==> src/rtl/risc16_dmem_arbiter_pkg.sv <==
// risc16_dmem_arbiter_pkg
//   Shared definitions for the RISC16 data-memory arbiter and the requesters
//   attached to it (cpu core, debug loader).
//   - ADDR_W_DEF / DATA_W_DEF / MAX_WAIT_DEF : default bus geometry and starvation limit
//   - REQ_C / REQ_D                           : requester ids carried with a read response
//   - cnt_width()                             : width of a counter that must reach max_wait
package risc16_dmem_arbiter_pkg;

  localparam int ADDR_W_DEF   = 8;
  localparam int DATA_W_DEF   = 16;
  localparam int MAX_WAIT_DEF = 4;

  localparam logic REQ_C = 1'b0;
  localparam logic REQ_D = 1'b1;

  // A limit of 0 still needs one flop so the counter has a legal width.
  function automatic int cnt_width(input int max_wait);
    return (max_wait < 1) ? 1 : $clog2(max_wait + 1);
  endfunction

endpackage

==> src/rtl/risc16_dmem_arbiter_if.sv <==
// risc16_dmem_arbiter_if
//   One requester's access channel to the shared data memory.
//   master modport: requester side (drives req/we/addr/wdata, receives gnt/rvalid/rdata)
//   slave modport : arbiter side
//   req/we/addr/wdata are held stable by the requester until gnt=1; the transfer
//   happens in the cycle where req & gnt. rvalid/rdata return one cycle after a read grant.
interface risc16_dmem_arbiter_if #(
  parameter int ADDR_W = 8,
  parameter int DATA_W = 16
) ();

  logic              req;
  logic              we;
  logic [ADDR_W-1:0] addr;
  logic [DATA_W-1:0] wdata;
  logic              gnt;
  logic              rvalid;
  logic [DATA_W-1:0] rdata;

  modport master (
    output req, we, addr, wdata,
    input  gnt, rvalid, rdata
  );

  modport slave (
    input  req, we, addr, wdata,
    output gnt, rvalid, rdata
  );

endinterface

==> src/rtl/risc16_dmem_arbiter_starve_cnt.sv <==
// risc16_dmem_arbiter_starve_cnt
//   Saturating count of consecutive cycles the debug port has been denied.
//   Ports:
//     clk, rst_n : system clock, asynchronous active-low reset
//     inc_i      : D requested and was not granted this cycle
//     clr_i      : D granted or not requesting this cycle (wins over inc_i)
//     at_max_o   : count has reached MAX_WAIT, D must win the next conflict
module risc16_dmem_arbiter_starve_cnt
  import risc16_dmem_arbiter_pkg::*;
#(
  parameter int MAX_WAIT = MAX_WAIT_DEF
) (
  input  logic clk,
  input  logic rst_n,
  input  logic inc_i,
  input  logic clr_i,
  output logic at_max_o
);

  localparam int CNT_W = cnt_width(MAX_WAIT);

  logic [CNT_W-1:0] cnt_q;
  logic [CNT_W-1:0] cnt_d;

  // With MAX_WAIT=0 the count never leaves 0, so at_max is permanently set and
  // the debug port effectively has priority.
  assign at_max_o = (cnt_q == CNT_W'(MAX_WAIT));

  always_comb begin
    cnt_d = cnt_q;
    if (clr_i) begin
      cnt_d = '0;
    end else if (inc_i && !at_max_o) begin
      cnt_d = cnt_q + CNT_W'(1);
    end
  end

  always_ff @(posedge clk or negedge rst_n) begin
    if (!rst_n) begin
      cnt_q <= '0;
    end else begin
      cnt_q <= cnt_d;
    end
  end

endmodule

==> src/rtl/risc16_dmem_arbiter.sv <==
// risc16_dmem_arbiter
//   Shares the single-port 256x16 RISC16 data RAM between the CPU (port C) and the
//   debug/loader (port D). C has fixed priority; D is forced through after it has
//   been denied MAX_WAIT consecutive cycles.
//   Ports:
//     clk, rst_n   : system clock, asynchronous active-low reset
//     c_if, d_if   : requester channels (slave side)
//     mem_en_o     : RAM access strobe
//     mem_we_o     : RAM write enable
//     mem_addr_o   : RAM word address (passed through unchanged)
//     mem_wdata_o  : RAM write data
//     mem_rdata_i  : RAM read data, valid one cycle after a read strobe
module risc16_dmem_arbiter
  import risc16_dmem_arbiter_pkg::*;
#(
  parameter int ADDR_W   = ADDR_W_DEF,
  parameter int DATA_W   = DATA_W_DEF,
  parameter int MAX_WAIT = MAX_WAIT_DEF
) (
  input  logic                 clk,
  input  logic                 rst_n,
  risc16_dmem_arbiter_if.slave c_if,
  risc16_dmem_arbiter_if.slave d_if,
  output logic                 mem_en_o,
  output logic                 mem_we_o,
  output logic [ADDR_W-1:0]    mem_addr_o,
  output logic [DATA_W-1:0]    mem_wdata_o,
  input  logic [DATA_W-1:0]    mem_rdata_i
);

  logic              at_max;
  logic              d_win;
  logic              c_win;
  logic              c_gnt;
  logic              d_gnt;
  logic              c_rvalid;
  logic              d_rvalid;

  logic              resp_pend_q;
  logic              resp_pend_d;
  logic              resp_id_q;
  logic              resp_id_d;
  logic [DATA_W-1:0] c_rdata_q;
  logic [DATA_W-1:0] c_rdata_d;
  logic [DATA_W-1:0] d_rdata_q;
  logic [DATA_W-1:0] d_rdata_d;

  risc16_dmem_arbiter_starve_cnt #(
    .MAX_WAIT (MAX_WAIT)
  ) u_starve (
    .clk      (clk),
    .rst_n    (rst_n),
    .inc_i    (d_if.req & ~d_gnt),
    .clr_i    (~d_if.req | d_gnt),
    .at_max_o (at_max)
  );

  // Grants are gated by rst_n so nothing reaches the RAM while reset is asserted,
  // even though the requests themselves are combinational inputs.
  always_comb begin
    d_win = d_if.req & (~c_if.req | at_max);
    c_win = c_if.req & ~d_win;
    c_gnt = c_win & rst_n;
    d_gnt = d_win & rst_n;
  end

  assign c_if.gnt = c_gnt;
  assign d_if.gnt = d_gnt;

  always_comb begin
    mem_en_o    = 1'b0;
    mem_we_o    = 1'b0;
    mem_addr_o  = '0;
    mem_wdata_o = '0;
    if (d_gnt) begin
      mem_en_o    = 1'b1;
      mem_we_o    = d_if.we;
      mem_addr_o  = d_if.addr;
      mem_wdata_o = d_if.wdata;
    end else if (c_gnt) begin
      mem_en_o    = 1'b1;
      mem_we_o    = c_if.we;
      mem_addr_o  = c_if.addr;
      mem_wdata_o = c_if.wdata;
    end
  end

  // The requester id is latched at grant time, so a response always returns to the
  // port that issued the read even if the other port wins the same cycle it lands.
  always_comb begin
    resp_pend_d = mem_en_o & ~mem_we_o;
    resp_id_d   = resp_id_q;
    if (resp_pend_d) begin
      resp_id_d = d_gnt ? REQ_D : REQ_C;
    end
  end

  assign c_rvalid = resp_pend_q & (resp_id_q == REQ_C);
  assign d_rvalid = resp_pend_q & (resp_id_q == REQ_D);

  // Read data is forwarded from the RAM in the response cycle and held afterwards.
  always_comb begin
    c_rdata_d = c_rvalid ? mem_rdata_i : c_rdata_q;
    d_rdata_d = d_rvalid ? mem_rdata_i : d_rdata_q;
  end

  assign c_if.rvalid = c_rvalid;
  assign d_if.rvalid = d_rvalid;
  assign c_if.rdata  = c_rdata_d;
  assign d_if.rdata  = d_rdata_d;

  always_ff @(posedge clk or negedge rst_n) begin
    if (!rst_n) begin
      resp_pend_q <= 1'b0;
      resp_id_q   <= REQ_C;
      c_rdata_q   <= '0;
      d_rdata_q   <= '0;
    end else begin
      resp_pend_q <= resp_pend_d;
      resp_id_q   <= resp_id_d;
      c_rdata_q   <= c_rdata_d;
      d_rdata_q   <= d_rdata_d;
    end
  end

endmodule

==> src/flat_wrapper.sv <==
// flat-port wrapper written by rule: the top's interface ports become plain ports
module risc16_dmem_arbiter_flat import risc16_dmem_arbiter_pkg::*;
#(
  parameter int ADDR_W   = ADDR_W_DEF,
  parameter int DATA_W   = DATA_W_DEF,
  parameter int MAX_WAIT = MAX_WAIT_DEF
)
  (clk, rst_n, mem_en_o, mem_we_o, mem_addr_o, mem_wdata_o, mem_rdata_i, c_if_req, c_if_we, c_if_addr, c_if_wdata, c_if_gnt, c_if_rvalid, c_if_rdata, d_if_req, d_if_we, d_if_addr, d_if_wdata, d_if_gnt, d_if_rvalid, d_if_rdata);
  risc16_dmem_arbiter_if #(.ADDR_W(ADDR_W), .DATA_W(DATA_W)) c_if_i ();
  risc16_dmem_arbiter_if #(.ADDR_W(ADDR_W), .DATA_W(DATA_W)) d_if_i ();
  input  logic clk;
  input  logic rst_n;
  output logic mem_en_o;
  output logic mem_we_o;
  output logic [ADDR_W-1:0] mem_addr_o;
  output logic [DATA_W-1:0] mem_wdata_o;
  input  logic [DATA_W-1:0] mem_rdata_i;
  input wire logic [$bits(c_if_i.req)-1:0] c_if_req;
  input wire logic [$bits(c_if_i.we)-1:0] c_if_we;
  input wire logic [$bits(c_if_i.addr)-1:0] c_if_addr;
  input wire logic [$bits(c_if_i.wdata)-1:0] c_if_wdata;
  output wire logic [$bits(c_if_i.gnt)-1:0] c_if_gnt;
  output wire logic [$bits(c_if_i.rvalid)-1:0] c_if_rvalid;
  output wire logic [$bits(c_if_i.rdata)-1:0] c_if_rdata;
  input wire logic [$bits(d_if_i.req)-1:0] d_if_req;
  input wire logic [$bits(d_if_i.we)-1:0] d_if_we;
  input wire logic [$bits(d_if_i.addr)-1:0] d_if_addr;
  input wire logic [$bits(d_if_i.wdata)-1:0] d_if_wdata;
  output wire logic [$bits(d_if_i.gnt)-1:0] d_if_gnt;
  output wire logic [$bits(d_if_i.rvalid)-1:0] d_if_rvalid;
  output wire logic [$bits(d_if_i.rdata)-1:0] d_if_rdata;
  assign c_if_i.req = c_if_req;
  assign c_if_i.we = c_if_we;
  assign c_if_i.addr = c_if_addr;
  assign c_if_i.wdata = c_if_wdata;
  assign c_if_gnt = c_if_i.gnt;
  assign c_if_rvalid = c_if_i.rvalid;
  assign c_if_rdata = c_if_i.rdata;
  assign d_if_i.req = d_if_req;
  assign d_if_i.we = d_if_we;
  assign d_if_i.addr = d_if_addr;
  assign d_if_i.wdata = d_if_wdata;
  assign d_if_gnt = d_if_i.gnt;
  assign d_if_rvalid = d_if_i.rvalid;
  assign d_if_rdata = d_if_i.rdata;
  risc16_dmem_arbiter #(.ADDR_W(ADDR_W), .DATA_W(DATA_W), .MAX_WAIT(MAX_WAIT)) u_core (.clk(clk), .rst_n(rst_n), .c_if(c_if_i), .d_if(d_if_i), .mem_en_o(mem_en_o), .mem_we_o(mem_we_o), .mem_addr_o(mem_addr_o), .mem_wdata_o(mem_wdata_o), .mem_rdata_i(mem_rdata_i));
endmodule
==> config.mk <==
export PLATFORM = asap7
export DESIGN_NAME = risc16_dmem_arbiter_flat
export DESIGN_NICKNAME = d
export VERILOG_FILES = /design/src/rtl/risc16_dmem_arbiter_pkg.sv /design/src/rtl/risc16_dmem_arbiter_if.sv /design/src/rtl/risc16_dmem_arbiter_starve_cnt.sv /design/src/rtl/risc16_dmem_arbiter.sv /design/src/flat_wrapper.sv
export SDC_FILE = /design/constraint.sdc
export NUM_CORES = 1
export LEC_CHECK = 0
export ABC_AREA = 0
export BUFFER_PORTS_ARGS = -buffer_cell BUFx2_ASAP7_75t_R
export CORE_MARGIN = 1.2
export CORE_UTILIZATION = 49
export CORNER = TC
export DETAILED_ROUTE_END_ITERATION = 7
export GPL_ROUTABILITY_DRIVEN = 0
export PLACE_DENSITY = 0.95
export SLEW_MARGIN = 20
export SYNTH_ARGS = -nofsm -noshare
export SYNTH_HDL_FRONTEND = slang
export SYNTH_SLANG_ARGS = --single-unit
==> constraint.sdc <==
# times in ps, capacitances in fF
create_clock -name clk -period 615 [get_ports clk]
set_input_delay 123 -clock clk [delete_from_list [all_inputs] [get_ports clk]]
set_output_delay 123 -clock clk [all_outputs]
set_load 1 [all_outputs]
==> metrics, run 1 <==
compound-cell area share of the yosys netlist 0.280; Clock Tree Root BUFx2; synth unique cells 25; r2r setup slk 315 ps; RSZ-0062 raised after global routing no; Crit-path slowest cell DFFASRHQNx1; Adder-Cell Fraction of Synth Area 0; top cell family by delay on the critical path simple AND/OR/NAND/NOR gates; sequential share of power 0.435; PortBufs 131; vias per cell 6.47; final hold vios 0; Slew Viols, Final 0; XOR/XNOR Fraction of Synth Area 0.00559; Area Growth Syn to Fin 41.8%; Die ar. 101 um2; CP startpoint u_core.resp_pend_q$_DFF_PN0_; worst stage delay on the critical path 118 ps; reg2reg start u_core.resp_pend_q$_DFF_PN0_; Tmin final 478 ps; Cells after Synth 192; critical path required time 492 ps; Vias 2627; P_sw 70.9 uW; cts bufs inserted 5; routed wire length 791 um; Worst Setup End Kind primary output; first-pass GRT wire length 1.21 mm; Buf/Inv on CP 1; Comb pwr share 0.397; actual slew at the worst max-slew pin 156 ps; final setup vio count 0; Antenna diodes 0; max cap viols 0; crit path cell chain OR2x2, NAND2x1, OA21x2, BUFx2; Die H 10.1 um; Leakage Power 0.0272 uW; Fill cells 275; Seq cells post-synth 37; simple-gate share of the synthesized area 0.133; DRT iter0 DRCs 75; Cell Pwr Density 5610 nW/um2; Pre-Repair DR Iteration Count 3; WP depth 4; clock tree buffer depth 2; HPWL Detailed 631 um; skew final 4.91 ps; Int Pwr 157 uW; Final period util 0.777; worst setup path class reg -> out; Worst-path clk slew 34 ps; global route overflow 0; drt drc 0; path depth of the worst reg2reg path 3; Rel. slew slack 0.511; largest family of logic cells by synthesized area compound AO/OA/AOI/OAI gates; Synth Warn # 1; starting density of the core 0.521; DP Worst Slack 196 ps; Highest Clock Rate 2090 MHz; Core Region 55.1 um2; CTS H-Tree Depth 2; Setup TNS 0 ps; synthesized area 28.7 um2; vias in the first global route 2527; IO Count 132; Mean Syn Cell Area 0.150 um2; Sw Share 0.311; clock latency on the worst-skew pair 52 ps; peak fanout along the critical path 33; outcome complete, no violations; Worst Hold Class reg -> reg; setup bufs post-CTS 0; # clock sinks 37; peak supply drop 1.22 mV; startpoint types register; Tot GR Track Use 0.0945; TritonCTS clock tree done; clock network power share 0.168; CTS-repair resized insts 0; die width 10.1 um; row cnt 27; end point of the critical path d_if_rdata[3]; largest net degree at the start of global routing 42; sequential area share after synthesis 0.489; worst setup margin 137 ps; antenna-violating nets left 0; Avg WL per Cell 1.95 um; FF-to-FF End u_core.d_rdata_q[3]$_DFF_PN0_; # hold bufs at CTS 0; share of layout cells above drive strength 1 0.517; Arr. time, crit path 355 ps; fin nets 421
==> power by group through the flow <==
stage / clock (uW) / sequential [uW] / combinational (uW)
floorplan: 0 / 99.6 / 54.8
global placement: 0 / 101 / 89.4
detailed placement: 0 / 101 / 90.9
CTS: 39.0 / 99.3 / 91.2
global route: 41.4 / 100 / 95.2
finish: 38.4 / 99.3 / 90.5
==> Yosys cell counts <==
master / n / area share
DFFASRHQNx1: 37 / 0.49
OA21x2: 33 / 0.12
AO32x1: 25 / 0.10
INVx1: 25 / 0.038
OR3x1: 19 / 0.058
NAND2x1: 17 / 0.052
BUFx2: 8 / 0.020
AOI221x1: 4 / 0.028
BUFx3: 4 / 0.012
AND2x2: 3 / 0.0091
BUFx4f: 2 / 0.0081
BUFx6f: 2 / 0.010
AND2x4: 1 / 0.0051
AND3x1: 1 / 0.0030
AO21x1: 1 / 0.0030
AO31x2: 1 / 0.0081
AOI211x1: 1 / 0.0061
AOI21x1: 1 / 0.0041
INVx2: 1 / 0.0020
NOR2x1: 1 / 0.0030
OA31x2: 1 / 0.0076
OAI21x1: 1 / 0.0041
OR2x2: 1 / 0.0030
TIEHIx1: 1 / 0.0015
XNOR2x2: 1 / 0.0056
==> state kept, by name, indices dropped and copies added (netlist names) <==
register and count:
u_core.d_rdata_q 16, u_core.u_starve.cnt_q 3, u_core.resp_id_q 1, u_core.resp_pend_q 1
u_core.c_rdata_q 16
==> cells by family after synthesis <==
| kind of cell | after synthesis |
|---|---|
| AO/OA/AOI/OAI | 68 |
| XOR/XNOR | 1 |
| buffers and inverters | 42 |
| flip-flops | 37 |
| other | 1 |
| AND/OR/NAND/NOR | 43 |
==> worst min-delay path, stage by stage (launching register included) <==
cell,delay [ps]
DFFASRHQNx1,59
NAND2x1,10
OA21x2,17
==> cells in the final DEF, fill, tap and decap left out, types with 3 or more instances in the layout <==
cell,count
BUFx2,137
DFFASRHQNx1,37
TIEHIx1,37
OA21x2,33
INVx1,25
AO32x1,25
OR3x1,19
NAND2x1,17
AOI221x1,4
AND2x2,3
==> routing by layer <==
| metal | up-vias | wire length, um | global-route usage |
|---|---|---|---|
| M1 | 962 | - | - |
| M2 | 1361 | 249 | 0.182 |
| M3 | 262 | 349 | 0.176 |
| M4 | 42 | 155 | 0.0763 |
| M5 | 0 | 35 | 0.0329 |
| M6 | 0 | 0 | 0 |
| M7 | - | 0 | 0 |
==> area by class of cell <==
class                   instances  area (um2)  share of cell area
clock buffers                   7       0.612              0.0150
clock inverters                 1      0.0729             0.00179
inverters                      26        1.15              0.0283
multi-input cells             112        12.0               0.295
flip-flops and latches         37        14.0               0.344
well taps                      54        1.57              0.0387
tie cells                      37        1.62              0.0397
repair buffers                132        9.64               0.237
==> worst min-delay path by stage <==
| stage | from | endpoint | slack (ps) | cells past startpoint |
|---|---|---|---|---|
| global route | u_core.d_rdata_q[5]$_DFF_PN0_ | u_core.d_rdata_q[5]$_DFF_PN0_ | 66 | 2 |
| global placement | u_core.d_rdata_q[11]$_DFF_PN0_ | u_core.d_rdata_q[11]$_DFF_PN0_ | 66 | 2 |
| detailed placement | u_core.d_rdata_q[11]$_DFF_PN0_ | u_core.d_rdata_q[11]$_DFF_PN0_ | 67 | 2 |
| finish | u_core.d_rdata_q[4]$_DFF_PN0_ | u_core.d_rdata_q[4]$_DFF_PN0_ | 65 | 2 |
| CTS | u_core.d_rdata_q[4]$_DFF_PN0_ | u_core.d_rdata_q[4]$_DFF_PN0_ | 65 | 2 |
| floorplan | u_core.d_rdata_q[0]$_DFF_PN0_ | u_core.d_rdata_q[0]$_DFF_PN0_ | 67 | 2 |
==> stage by stage <==
step,area (um2),util,hold WS [ps],power [uW],cells
after floorplan,30.3,-,67.4,154,228
after global placement,40.0,0.726,66.5,190,398
after detailed placement,40.0,0.726,67.0,192,398
after CTS,40.7,0.739,64.9,229,406
after global routing,40.7,0.739,66.3,237,406
final,40.7,0.739,64.9,228,406
No activity file was read; power rests on OpenSTA's default activity.
==> inputs of run 2 (changes only) <==
--- a/config.mk
+++ b/config.mk
@@ -8,11 +8,11 @@
 export ABC_AREA = 0
 export BUFFER_PORTS_ARGS = -buffer_cell BUFx2_ASAP7_75t_R
 export CORE_MARGIN = 1.2
-export CORE_UTILIZATION = 49
+export CORE_UTILIZATION = 46
 export CORNER = TC
 export DETAILED_ROUTE_END_ITERATION = 7
 export GPL_ROUTABILITY_DRIVEN = 0
-export PLACE_DENSITY = 0.95
+export PLACE_DENSITY = 0.92
 export SLEW_MARGIN = 20
 export SYNTH_ARGS = -nofsm -noshare
 export SYNTH_HDL_FRONTEND = slang
==> constraint.sdc (replaced) <==
# times in ps, capacitances in fF
create_clock -name clk -period 471 [get_ports clk]
set_input_delay 94.2 -clock clk [delete_from_list [all_inputs] [get_ports clk]]
set_output_delay 94.2 -clock clk [all_outputs]
set_load 1 [all_outputs]
==> run 2 against run 1 <==
Against the previous run: clock power grew 59%; critical path depth is the same; final cell count grew 0.74%; hold slack lost 7.3 ps; register-to-register slack lost 110 ps; sequential power grew 29%.
==> metrics, run 2 (synthesis gave the netlist of run 1 again) <==
peak fanout along the critical path 17; setup bufs post-CTS 0; CP startpoint u_core.resp_pend_q$_DFF_PN0_; first-pass GRT wire length 1.23 mm; skew final 4.58 ps; Cell Pwr Density 7500 nW/um2; Vias 2669; Core Region 59.2 um2; Comb pwr share 0.385; Leakage Power 0.0276 uW; HPWL Detailed 626 um; Final period util 0.889; end point of the critical path c_if_rdata[2]; max cap viols 0; register area 14.0 um2; Fill cells 317; PortBufs 131; Largest regs u_core.c_rdata_q: 16 flops, u_core.d_rdata_q: 16 flops, u_core.u_starve.cnt_q: 3 flops; P_sw 93.6 uW; Clock Tree Root BUFx2; M3 Routed Length 330 um; Area Growth Syn to Fin 43.0%; Setup TNS 0 ps; cts bufs inserted 5; actual slew at the worst max-slew pin 147 ps; CTS-repair resized insts 0; outcome complete, no violations; Avg WL per Cell 1.92 um; Int Pwr 214 uW; multi-input logic area 12.0 um2; row cnt 28; worst setup path class reg -> out; CTS H-Tree Depth 2; Rel. slew slack 0.541; Design Power 308 uW; M4 routed WL 158 um; antenna-violating nets left 0; sequential share of power 0.417; clock latency on the worst-skew pair 52 ps; Highest Clock Rate 2390 MHz; Worst Setup End Kind primary output; global route overflow 0; fin nets 422; routed wire length 786 um; IO Count 132; FF-to-FF End u_core.c_rdata_q[5]$_DFF_PN0_; critical path required time 377 ps; worst setup margin 52.2 ps; TritonCTS clock tree done; Die H 10.3 um; Tmin final 419 ps; M2 WL 264 um; vias in the first global route 2517; Arr. time, crit path 325 ps; vias per cell 6.53; final hold vios 0; RSZ-0062 raised after global routing no; path depth of the worst reg2reg path 3; DRT iter0 DRCs 70; r2r setup slk 202 ps; Worst Hold Class in -> reg; largest net degree at the start of global routing 41; Slew Viols, Final 0; starting density of the core 0.485; share of layout cells above drive strength 1 0.518; reg2reg start u_core.resp_pend_q$_DFF_PN0_; # hold bufs at CTS 0; Die ar. 106 um2; # clock sinks 37; Sw Share 0.304; final setup vio count 0; die width 10.3 um; clock network power share 0.198; clock tree buffer depth 2; drt drc 0; Worst-path clk slew 34 ps; commonest cells after routing, fill and taps aside BUFx2 (136), DFFASRHQNx1 (37), TIEHIx1 (37); peak supply drop 1.74 mV; DP Worst Slack 110 ps; commonest non-fill, non-tap cell in the layout BUFx2; startpoint types register; Tot GR Track Use 0.0885; Pre-Repair DR Iteration Count 4; Antenna diodes 0
==> run 2: changes by cell type in the layout (fill, tap and decap cells not counted) <==
cell    delta
BUFx2      -1
INVx3      -1
BUFx3      +1
INVx4      +1
BUFx10     +2
BUFx8      -1
==> run 2: worst min path at each step <==
stage | startpoint | to | slack, ps | depth (start not counted)
floorplan | u_core.d_rdata_q[0]$_DFF_PN0_ | u_core.d_rdata_q[0]$_DFF_PN0_ | 67 | 2
global placement | u_core.d_rdata_q[10]$_DFF_PN0_ | u_core.d_rdata_q[10]$_DFF_PN0_ | 67 | 2
detailed placement | u_core.d_rdata_q[10]$_DFF_PN0_ | u_core.d_rdata_q[10]$_DFF_PN0_ | 67 | 2
CTS | c_if_we | u_core.resp_pend_q$_DFF_PN0_ | 56 | 2
global route | c_if_we | u_core.resp_pend_q$_DFF_PN0_ | 55 | 2
finish | c_if_we | u_core.resp_pend_q$_DFF_PN0_ | 58 | 2
==> run 2: power by group through the flow <==
stage / clock network, uW / logic (uW) / registers, uW
3_3_place_gp: 0 / 118 / 131
3_5_place_dp: 0 / 119 / 131
2_1_floorplan: 0 / 71.5 / 130
6_report: 61.0 / 119 / 128
4_1_cts: 61.2 / 120 / 129
5_1_grt: 64.0 / 126 / 130
==> run 2: layer usage <==
| layer | GRT usage | vias up | part of all wire |
|---|---|---|---|
| M2 | 0.175 | 1391 | 0.34 |
| M7 | 0 | - | 0 |
| M1 | - | 964 | - |
| M5 | 0.0316 | 0 | 0.041 |
| M3 | 0.156 | 281 | 0.42 |
| M6 | 0 | 0 | 0 |
| M4 | 0.0759 | 33 | 0.20 |
==> run 2: final cells by class <==
class | instances | area share
tie | 37 | 0.0394
sequential | 37 | 0.342
timing repair buffer | 133 | 0.237
clock buffer | 7 | 0.0188
tap | 56 | 0.0398
multi-input combinational | 112 | 0.293
clock inverter | 1 | 0.00213
inverter | 26 | 0.0281
==> run 2: worst max-delay path, stage by stage (launching register included) <==
cell         delay, ps
DFFASRHQNx1         97
BUFx3               43
NOR2x1              64
OA21x2              44
BUFx2               20
==> run 2: metrics by stage <==
stage               std cells  instance area (um2)   util  hold slack [ps]
floorplan                 228                 30.3      -             67.4
global placement          401                 40.2  0.679             66.6
detailed placement        401                 40.2  0.679             67.1
CTS                       409                 41.0  0.693             56.5
global route              409                 41.0  0.693             55.4
finish                    409                 41.0  0.693             57.6
==> inputs of run 3 (changes only) <==
--- a/config.mk
+++ b/config.mk
@@ -7,8 +7,10 @@
 export LEC_CHECK = 0
 export ABC_AREA = 0
 export BUFFER_PORTS_ARGS = -buffer_cell BUFx2_ASAP7_75t_R
+export CELL_PAD_IN_SITES_DETAIL_PLACEMENT = 1
+export CELL_PAD_IN_SITES_GLOBAL_PLACEMENT = 1
 export CORE_MARGIN = 1.2
-export CORE_UTILIZATION = 46
+export CORE_UTILIZATION = 34
 export CORNER = TC
 export DETAILED_ROUTE_END_ITERATION = 7
 export GPL_ROUTABILITY_DRIVEN = 0
==> run 3 against run 2 <==
Against the previous run: global-route usage down 1.0 points; flip-flop and latch count unchanged; maximum frequency about the same; first-iteration DRC count down 11%; critical path depth unchanged; register-to-register slack better by 12 ps; critical endpoint is now c_if_rdata[8]; critical path type unchanged; power down 2.8%; sequential power about the same.
==> metrics, run 3 (synthesis gave the netlist of run 1 again) <==
outcome complete, no violations; Core Region 81.3 um2; Tot GR Track Use 0.0782; cts bufs inserted 5; final hold vios 0; critical path required time 377 ps; Antenna diodes 0; IO Count 132; vias in the first global route 2681; final setup vio count 0; Design Power 299 uW; Tmin final 419 ps; share of layout cells above drive strength 1 0.518; Vias 2598; Rel. slew slack 0.512; Arr. time, crit path 325 ps; clock latency on the worst-skew pair 53 ps; TritonCTS clock tree done; global route overflow 0; Area Growth Syn to Fin 43.4%; M4 routed WL 154 um; startpoint types register; commonest non-fill, non-tap cell in the layout BUFx2; Clock Tree Root BUFx2; max cap viols 0; routed wire length 861 um; antenna-violating nets left 0; Slew Viols, Final 0; worst setup path class reg -> out; Fill cells 610; Avg WL per Cell 2.05 um; CTS-repair resized insts 0; HPWL Detailed 693 um; Largest regs u_core.c_rdata_q: 16 flops, u_core.d_rdata_q: 16 flops, u_core.u_starve.cnt_q: 3 flops; register area 14.0 um2; Leakage Power 0.0273 uW; peak fanout along the critical path 18; Cell Pwr Density 7270 nW/um2; # hold bufs at CTS 0; multi-input logic area 12.0 um2; fin nets 422; vias per cell 6.20; largest net degree at the start of global routing 42; M2 WL 288 um; skew final 5.84 ps; DRT iter0 DRCs 62; peak supply drop 1.99 mV; drt drc 0; die width 11.6 um; row cnt 33; Worst-path clk slew 36 ps; PortBufs 131; Final period util 0.889; first-pass GRT wire length 1.37 mm; Worst Hold Class in -> reg; M3 Routed Length 388 um; setup bufs post-CTS 0; clock tree buffer depth 2; commonest cells after routing, fill and taps aside BUFx2 (136), DFFASRHQNx1 (37), TIEHIx1 (37); Die ar. 134 um2; # clock sinks 37; RSZ-0062 raised after global routing no; CTS H-Tree Depth 2; actual slew at the worst max-slew pin 156 ps; starting density of the core 0.353; Setup TNS 0 ps; Die H 11.6 um; Pre-Repair DR Iteration Count 2; Highest Clock Rate 2390 MHz; Worst Setup End Kind primary output
-- run 3: cell count changes in the layout (fill, tap and decap cells not counted), sizes merged --
cell  delta
INV      +1
BUF      -1
-- run 3: metal layers --
layer,global-route usage,share of wire
M2,0.146,0.33
M3,0.150,0.45
M4,0.0698,0.18
M5,0.0205,0.035
M6,0,0
M7,0,0
-- run 3: area by class of cell --
class                   count  share of cell area
flip-flops and latches     37               0.341
multi-input cells         112               0.292
repair buffers            133               0.236
well taps                  66              0.0467
tie cells                  37              0.0393
inverters                  26              0.0280
clock buffers               6              0.0131
clock inverters             2             0.00390
-- run 3: path summary, 6_finish.rpt --
path                                                      from                        endpoint  slack (ps)  cells past startpoint
worst max-delay path              u_core.resp_id_q$_DFFE_PN0P_                   c_if_rdata[8]          52                      4
worst min-delay path                                   c_if_we    u_core.resp_pend_q$_DFF_PN0_          53                      2
worst max register to register    u_core.resp_id_q$_DFFE_PN0P_   u_core.c_rdata_q[4]$_DFF_PN0_         214                      3
worst min register to register  u_core.d_rdata_q[14]$_DFF_PN0_  u_core.d_rdata_q[14]$_DFF_PN0_          65                      2
max in group asynchronous                                rst_n  u_core.c_rdata_q[14]$_DFF_PN0_         360                      2
min in group asynchronous                                rst_n   u_core.c_rdata_q[0]$_DFF_PN0_          75                      2
-- run 3: per-stage QoR --
step | hold slack [ps] | worst slack (ps) | instance area (um2) | std cells | utilization
4_1_cts | 52.8 | 49.9 | 41.2 | 419 | 0.506
3_3_place_gp | 66.5 | 114 | 40.5 | 411 | 0.498
2_1_floorplan | 67.4 | 153 | 30.3 | 228 | -
5_1_grt | 51.1 | 31.7 | 41.2 | 419 | 0.506
3_5_place_dp | 67.1 | 110 | 40.5 | 411 | 0.498
6_report | 53.2 | 52.1 | 41.2 | 419 | 0.506
-- run 3: where the power goes --
| part | total [uW] | switching (uW) | leakage [uW] | internal [uW] |
|---|---|---|---|---|
| registers | 128 | 10.8 | 0.00670 | 118 |
| clock network | 51.5 | 31.6 | 0.000759 | 19.8 |
| logic | 119 | 52.2 | 0.0199 | 67.2 |
-- run 3: worst max-delay path, stage by stage, from the launching register on --
cell and delay, ps:
DFFASRHQNx1 79, INVx2 46, NOR2x1 74, OA21x2 47, BUFx2 22
